### src/rtl/dram_cache_pkg.sv
// Shared types and constants for the DRAM-side tag/data responder.
package dram_cache_pkg;

  localparam int unsigned TAG_W  = 56;
  localparam int unsigned DATA_W = 72;

  // Reserved tag that is never filled, so the comparator always sees a miss.
  localparam logic [TAG_W-1:0] INVALID_TAG = {TAG_W{1'b1}};

  typedef struct packed {
    logic [TAG_W-1:0]  tag;
    logic [DATA_W-1:0] data;
  } resp_t;

endpackage

### src/rtl/dram_tag_responder_if.sv
// AR request, R response and fill signals of the tag/data responder.
interface dram_tag_responder_if import dram_cache_pkg::*; #(
  parameter int unsigned IDX_W = 4
);

  logic              arvalid_i;
  logic              arready_o;
  logic [IDX_W-1:0]  arindex_i;
  logic [DATA_W-1:0] rdata_o;
  logic [TAG_W-1:0]  rtag_o;
  logic              rvalid_o;
  logic              rready_i;
  logic              fill_valid_i;
  logic [IDX_W-1:0]  fill_index_i;
  logic [TAG_W-1:0]  fill_tag_i;
  logic [DATA_W-1:0] fill_data_i;

  // Responder side.
  modport slave (
    input  arvalid_i, arindex_i, rready_i, fill_valid_i, fill_index_i, fill_tag_i, fill_data_i,
    output arready_o, rdata_o, rtag_o, rvalid_o
  );

  // Requester / consumer side.
  modport master (
    output arvalid_i, arindex_i, rready_i, fill_valid_i, fill_index_i, fill_tag_i, fill_data_i,
    input  arready_o, rdata_o, rtag_o, rvalid_o
  );

endinterface

### src/rtl/resp_fifo.sv
// Synchronous FIFO of resp_t entries; full/empty derived from the occupancy count.
module resp_fifo import dram_cache_pkg::*; #(
  parameter int unsigned Depth = 4
) (
  input  logic                     clk_i,
  input  logic                     rst_ni,
  input  logic                     push_i,
  input  resp_t                    data_i,
  input  logic                     pop_i,
  output resp_t                    head_o,
  output logic                     empty_o,
  output logic [$clog2(Depth):0]   count_o
);

  localparam int unsigned PtrW = (Depth > 1) ? $clog2(Depth) : 1;
  localparam int unsigned CntW = $clog2(Depth) + 1;

  resp_t             mem_q [Depth];
  logic [PtrW-1:0]   wptr_q, wptr_d;
  logic [PtrW-1:0]   rptr_q, rptr_d;
  logic [CntW-1:0]   count_q, count_d;
  logic              do_pop;

  assign do_pop  = pop_i && (count_q != '0);
  assign empty_o = (count_q == '0);
  assign count_o = count_q;
  assign head_o  = mem_q[rptr_q];

  // Pointer and occupancy next-state; pointers wrap naturally.
  always_comb begin
    wptr_d  = wptr_q;
    rptr_d  = rptr_q;
    count_d = count_q;
    if (push_i) wptr_d = wptr_q + 1'b1;
    if (do_pop) rptr_d = rptr_q + 1'b1;
    if (push_i && !do_pop) begin
      count_d = count_q + 1'b1;
    end else if (!push_i && do_pop) begin
      count_d = count_q - 1'b1;
    end
  end

  // Control state register.
  always_ff @(posedge clk_i or negedge rst_ni) begin
    if (!rst_ni) begin
      wptr_q  <= '0;
      rptr_q  <= '0;
      count_q <= '0;
    end else begin
      wptr_q  <= wptr_d;
      rptr_q  <= rptr_d;
      count_q <= count_d;
    end
  end

  // Entry storage needs no reset; only occupied slots are ever observed.
  always_ff @(posedge clk_i) begin
    if (push_i) mem_q[wptr_q] <= data_i;
  end

endmodule

### src/rtl/dram_tag_responder.sv
// Direct-mapped tag/data array with fixed-latency read pipeline, response FIFO and credit counter.
module dram_tag_responder import dram_cache_pkg::*; #(
  parameter int unsigned IDX_W      = 4,
  parameter int unsigned READ_LAT   = 2,
  parameter int unsigned RESP_DEPTH = 4
) (
  input logic                  clk,
  input logic                  rst_n,
  dram_tag_responder_if.slave  bus
);

  localparam int unsigned NumLines = 2 ** IDX_W;
  localparam int unsigned CntW     = $clog2(RESP_DEPTH) + 1;
  localparam logic [CntW-1:0] MaxOut = CntW'(RESP_DEPTH);

  logic [NumLines-1:0] line_vld_q;
  logic [TAG_W-1:0]    tag_q  [NumLines];
  logic [DATA_W-1:0]   data_q [NumLines];

  logic [READ_LAT-1:0] pipe_vld_q;
  resp_t               pipe_q [READ_LAT];

  logic [CntW-1:0]     outstanding_q, outstanding_d;
  logic                ar_acc, r_pop;
  resp_t               lookup;
  resp_t               fifo_head;
  logic                fifo_empty;
  logic [CntW-1:0]     fifo_count;

  assign bus.arready_o = (outstanding_q < MaxOut);
  assign ar_acc        = bus.arvalid_i && bus.arready_o;
  assign r_pop         = bus.rvalid_o && bus.rready_i;

  // Combinational lookup sees the array before this edge's fill (read-before-write).
  always_comb begin
    lookup.tag  = INVALID_TAG;
    lookup.data = '0;
    if (line_vld_q[bus.arindex_i]) begin
      lookup.tag  = tag_q[bus.arindex_i];
      lookup.data = data_q[bus.arindex_i];
    end
  end

  // Line valid bits; reset invalidates every line.
  always_ff @(posedge clk or negedge rst_n) begin
    if (!rst_n) begin
      line_vld_q <= '0;
    end else if (bus.fill_valid_i) begin
      line_vld_q[bus.fill_index_i] <= 1'b1;
    end
  end

  // Tag and data contents; unreset since the valid bit guards them.
  always_ff @(posedge clk) begin
    if (bus.fill_valid_i) begin
      tag_q[bus.fill_index_i]  <= bus.fill_tag_i;
      data_q[bus.fill_index_i] <= bus.fill_data_i;
    end
  end

  // Fixed-latency response pipeline; never stalls because credits bound the FIFO.
  always_ff @(posedge clk or negedge rst_n) begin
    if (!rst_n) begin
      pipe_vld_q <= '0;
      for (int i = 0; i < READ_LAT; i++) pipe_q[i] <= '0;
    end else begin
      pipe_vld_q[0] <= ar_acc;
      pipe_q[0]     <= lookup;
      for (int i = 1; i < READ_LAT; i++) begin
        pipe_vld_q[i] <= pipe_vld_q[i-1];
        pipe_q[i]     <= pipe_q[i-1];
      end
    end
  end

  // Credit counter next-state: +1 per accept, -1 per pop.
  always_comb begin
    outstanding_d = outstanding_q;
    unique case ({ar_acc, r_pop})
      2'b10:   outstanding_d = outstanding_q + 1'b1;
      2'b01:   outstanding_d = outstanding_q - 1'b1;
      default: outstanding_d = outstanding_q;
    endcase
  end

  // Credit counter register.
  always_ff @(posedge clk or negedge rst_n) begin
    if (!rst_n) outstanding_q <= '0;
    else        outstanding_q <= outstanding_d;
  end

  resp_fifo #(
    .Depth (RESP_DEPTH)
  ) u_resp_fifo (
    .clk_i   (clk),
    .rst_ni  (rst_n),
    .push_i  (pipe_vld_q[READ_LAT-1]),
    .data_i  (pipe_q[READ_LAT-1]),
    .pop_i   (r_pop),
    .head_o  (fifo_head),
    .empty_o (fifo_empty),
    .count_o (fifo_count)
  );

  // Outputs read zero while empty so reset values appear asynchronously.
  assign bus.rvalid_o = !fifo_empty;
  assign bus.rtag_o   = fifo_empty ? '0 : fifo_head.tag;
  assign bus.rdata_o  = fifo_empty ? '0 : fifo_head.data;

  // The credit scheme must keep the pipeline from pushing into a full FIFO.
  a_no_overflow: assert property (@(posedge clk) disable iff (!rst_n)
    pipe_vld_q[READ_LAT-1] |-> (fifo_count < MaxOut || r_pop));

endmodule

### src/flat_wrapper.sv
// flat-port wrapper written by rule: the top's interface ports become plain ports
module dram_tag_responder_flat import dram_cache_pkg::*;
#(
  parameter int unsigned IDX_W      = 4,
  parameter int unsigned READ_LAT   = 2,
  parameter int unsigned RESP_DEPTH = 4
)
  (clk, rst_n, bus_arvalid_i, bus_arindex_i, bus_rready_i, bus_fill_valid_i, bus_fill_index_i, bus_fill_tag_i, bus_fill_data_i, bus_arready_o, bus_rdata_o, bus_rtag_o, bus_rvalid_o);
  dram_tag_responder_if #(.IDX_W(IDX_W)) bus_i ();
  input logic clk;
  input logic rst_n;
  input wire logic [$bits(bus_i.arvalid_i)-1:0] bus_arvalid_i;
  input wire logic [$bits(bus_i.arindex_i)-1:0] bus_arindex_i;
  input wire logic [$bits(bus_i.rready_i)-1:0] bus_rready_i;
  input wire logic [$bits(bus_i.fill_valid_i)-1:0] bus_fill_valid_i;
  input wire logic [$bits(bus_i.fill_index_i)-1:0] bus_fill_index_i;
  input wire logic [$bits(bus_i.fill_tag_i)-1:0] bus_fill_tag_i;
  input wire logic [$bits(bus_i.fill_data_i)-1:0] bus_fill_data_i;
  output wire logic [$bits(bus_i.arready_o)-1:0] bus_arready_o;
  output wire logic [$bits(bus_i.rdata_o)-1:0] bus_rdata_o;
  output wire logic [$bits(bus_i.rtag_o)-1:0] bus_rtag_o;
  output wire logic [$bits(bus_i.rvalid_o)-1:0] bus_rvalid_o;
  assign bus_i.arvalid_i = bus_arvalid_i;
  assign bus_i.arindex_i = bus_arindex_i;
  assign bus_i.rready_i = bus_rready_i;
  assign bus_i.fill_valid_i = bus_fill_valid_i;
  assign bus_i.fill_index_i = bus_fill_index_i;
  assign bus_i.fill_tag_i = bus_fill_tag_i;
  assign bus_i.fill_data_i = bus_fill_data_i;
  assign bus_arready_o = bus_i.arready_o;
  assign bus_rdata_o = bus_i.rdata_o;
  assign bus_rtag_o = bus_i.rtag_o;
  assign bus_rvalid_o = bus_i.rvalid_o;
  dram_tag_responder #(.IDX_W(IDX_W), .READ_LAT(READ_LAT), .RESP_DEPTH(RESP_DEPTH)) u_core (.clk(clk), .rst_n(rst_n), .bus(bus_i));
endmodule
### config.mk
export PLATFORM = ihp-sg13g2
export DESIGN_NAME = dram_tag_responder_flat
export DESIGN_NICKNAME = d
export VERILOG_FILES = /design/src/rtl/dram_cache_pkg.sv /design/src/rtl/dram_tag_responder_if.sv /design/src/rtl/resp_fifo.sv /design/src/rtl/dram_tag_responder.sv /design/src/flat_wrapper.sv
export SDC_FILE = /design/constraint.sdc
export NUM_CORES = 2
export LEC_CHECK = 0
export BUFFER_PORTS_ARGS = -buffer_cell sg13g2_buf_2
export CAP_MARGIN = 20
export CORE_ASPECT_RATIO = 1.2
export CORE_MARGIN = 20
export CORE_UTILIZATION = 50
export CTS_CLUSTER_SIZE = 7
export DETAILED_ROUTE_END_ITERATION = 10
export PLACE_DENSITY = 0.76
export SLEW_MARGIN = 20
export SYNTH_ARGS = -nofsm -noshare
export SYNTH_HDL_FRONTEND = slang
export SYNTH_SLANG_ARGS = --single-unit
### constraint.sdc
create_clock -name clk -period 1 [get_ports clk]
set_input_delay 0.15 -clock clk [delete_from_list [all_inputs] [get_ports clk]]
set_output_delay 0.15 -clock clk [all_outputs]
set_load 0.05 [all_outputs]
==> flow_summary.json <==
{
  "crit_family": "buffers and inverters",
  "tightest_slew_ns": 0.326,
  "cts_buffer_depth": 4,
  "grt_max_degree": 9,
  "die_w_um": 661,
  "rsz0062_at_grt": "true",
  "antenna_found_initial": 44,
  "globalplace.congestion": 0.470,
  "initial_core_util_pct": 50.3,
  "path_class": "reg2out",
  "yosysWarningCount": 1,
  "synth_cells": 7641,
  "path_clk_slew_ns": 0.02,
  "final_cells": 11700,
  "ios": 271,
  "drtIter0Drc": 3737,
  "via_per_inst": 6.29,
  "wl_metal4_um": 10800,
  "wl_um": 472000,
  "dp_hpwl_um": 355000,
  "cts_sinks": 2844,
  "wl_metal2_um": 260000,
  "grt_pass1_wl_um": 683000,
  "final-setup-viol-count": 705,
  "synth_mux_area_share_pct": 30.7,
  "synth_xor_area_share_pct": 0.0564,
  "h-tree-depth": 6,
  "dieArea_um2": 520000,
  "final.setup_skew_ns": 0.0169,
  "max_slew_margin_pct": 87.0,
  "crit_path_end_kind": "primary output",
  "worstHoldPathType": "in2async",
  "cp_data_arrival_time_ns": 1.48,
  "min_period_ns": 1.63,
  "yosys.area_share.simple_pct": 1.13,
  "hold_viol_final": 0,
  "synthFlopType": "dfrbpq_1",
  "path_cells": "buf_8 > buf_16 > buf_8 > mux4_1 > and2_2 > buf_8",
  "vias": 73300,
  "num_rows": 196,
  "critPathRequiredTime_ns": 0.85,
  "tns_ns": -107.96,
  "cp-start-kind": "flop",
  "post-place-cells": 11000,
  "status": "complete, but fails checks",
  "max_freq_mhz": 615,
  "fin_ws_ns": -0.625,
  "nets": 11700,
  "leakage_nw": 13500,
  "postRouteAntennaNets": 0,
  "die_height_um": 786,
  "power_density_nw_per_um2": 1320,
  "synth_cell_type_count": 36,
  "nWellTaps": 0,
  "slowest_delay_ns": 0.29,
  "clk_latency_ns": 0.46,
  "yosysSeqAreaShare_pct": 60.1,
  "drive_gt1_share_pct": 16.3,
  "post-route-drc-count": 0,
  "crit_cells": 6,
  "synth_comb_area_leader": "multiplexers",
  "portBuffers": 270,
  "netlist_area_um2": 232000,
  "crit_path_frequent_cell": "buf_8",
  "dr_wl_metal3_um": 201000,
  "detail_route.wl_per_cell_um": 40.5,
  "cpMaxStageDelayCell": "mux4_1",
  "synth.avg_cell_area_um2": 30.3,
  "worst-path-buf-inv": 4,
  "violations": "negative setup slack",
  "ys_ff_latch": 2844,
  "min_period_over_period_pct": 163,
  "cts_tree": "built",
  "post-place-ws_ns": -0.681,
  "track_usage_pct": 11.3,
  "area_growth_pct": 25.5,
  "drt_pre_antenna_iters": 5,
  "cts_buffers": 480,
  "ff2ff_path_depth": 6,
  "root_buffer": "buf_16",
  "drv_fanout": 0,
  "vdd_drop_max_mv": 23.0,
  "max_cap_violations": 0,
  "grt_pass1_vias": 79500,
  "synth-compound-area-share_pct": 1.68,
  "core_um2": 460000,
  "slew_viol_final": 0,
  "grt-ovfl-total": 0,
  "crit_fanout": 6
}
## area by class of cell
class	count	area, um2
tie	2560	18600
clock buffer	521	23600
antenna	12	65.3
fill	19400	169000
inverter	2	12.7
multi-input combinational	3841	77900
clock inverter	2	16.3
sequential	2844	139000
timing repair buffer	1877	31200
## cell usage after synthesis (6+ instances only)
library cell  count  area share, %
and2_1          133           0.52
a21oi_2          60           0.38
nand3_1          49           0.19
buf_2           102           0.40
nand2_1          10          0.031
buf_16           77            1.5
buf_8           212            2.2
nor2_2           11          0.052
nand2b_1         25          0.098
mux2_1         2562             20
nor2_1            6          0.019
buf_4           157           0.98
buf_1           405            1.3
a22oi_1         242            1.1
xnor2_1           6          0.038
mux4_1          644             11
or2_1            18          0.070
nor2b_1           9          0.035
o21ai_1          24          0.094
dfrbpq_1       2844             60
a21oi_1          16          0.063
## kinds of logic after synthesis
group                     Yosys count
buffers and inverters             955
and+or+nand+nor                   281
xor gates and xnor gates            9
DFF                              2844
AOI/OAI and AO/OA                 345
other                               1
muxes                            3206
## path summary, 6_finish.rpt
path	start	to	slack, ns
worst min register to register	u_core.pipe_q[167]	u_core.pipe_q[39]	0.19
min in group clk	u_core.pipe_q[167]	u_core.pipe_q[39]	0.19
max in group asynchronous	rst_n	u_core.pipe_q[199]	0.48
worst min-delay path	rst_n	u_core.pipe_q[64]	0.17
worst max register to register	u_core.pipe_vld_q[1]	u_core.u_resp_fifo.mem_q[3][70]	-0.16
worst max-delay path	u_core.u_resp_fifo.rptr_q[0]	bus_rtag_o[35]	-0.63
## per-layer routing
metal | GRT usage, % | up-vias | share of wire (%)
Metal2 | 28.2 | 35400 | 55
Metal3 | 17.7 | 1206 | 43
Metal5 | 0 | - | 0.076
Metal1 | - | 36600 | -
Metal4 | 0.271 | 50 | 2.3
## layout by cell type, fill, tap and decap left out, types with 18 or more instances in the layout
cell and instances:
a22oi_1 242, dfrbpq_1 2837, dlygate4sd3_1 130, buf_16 699, and2_1 51, buf_2 368
nand2b_1 25, buf_8 461, tiehi 2560, o21ai_1 24, and2_2 82, mux2_1 2562
a21oi_2 61, or2_1 18, buf_1 546, nand3_1 49, mux4_1 644, buf_4 194
## timing repair
item / 4_1_cts / 5_1_grt
pin swaps: 40 / 10
setup buffers: 15 / 5
endpoints found under the setup margin: 746 / 769
endpoints found under the hold margin: 1948 / 0
hold buffers: 130 / 0
gates resized for setup: 241 / 34
## registers in the layout, indices dropped and copies added (netlist names)
| name | count |
|---|---|
| u_core.data_q | 1152 |
| u_core.pipe_q | 256 |
| u_core.outstanding_q | 3 |
| u_core.u_resp_fifo.mem_q | 512 |
| u_core.u_resp_fifo.rptr_q | 2 |
| u_core.pipe_vld_q | 2 |
| u_core.u_resp_fifo.count_o | 3 |
| u_core.line_vld_q | 16 |
| u_core.u_resp_fifo.wptr_q | 2 |
| u_core.tag_q | 896 |
## power by group
group / internal, mW / switching, mW
registers: 195 / 13.0
logic: 38.5 / 25.1
clock network: 75.5 / 36.0
total: 309 / 74.1
## metrics by stage
step / total power, mW / utilization, % / hold slack (ns) / cell area (um2)
CTS: 382 / 63.1 / 0.0158 / 290000
detailed placement: 267 / 57.1 / 0.184 / 263000
floorplan: 246 / - / 0.184 / 251000
finish: 383 / 63.2 / 0.170 / 291000
global route: 393 / 63.2 / 0.0181 / 291000
global placement: 264 / 57.1 / 0.185 / 263000
Power figures use the tool's default switching activity.
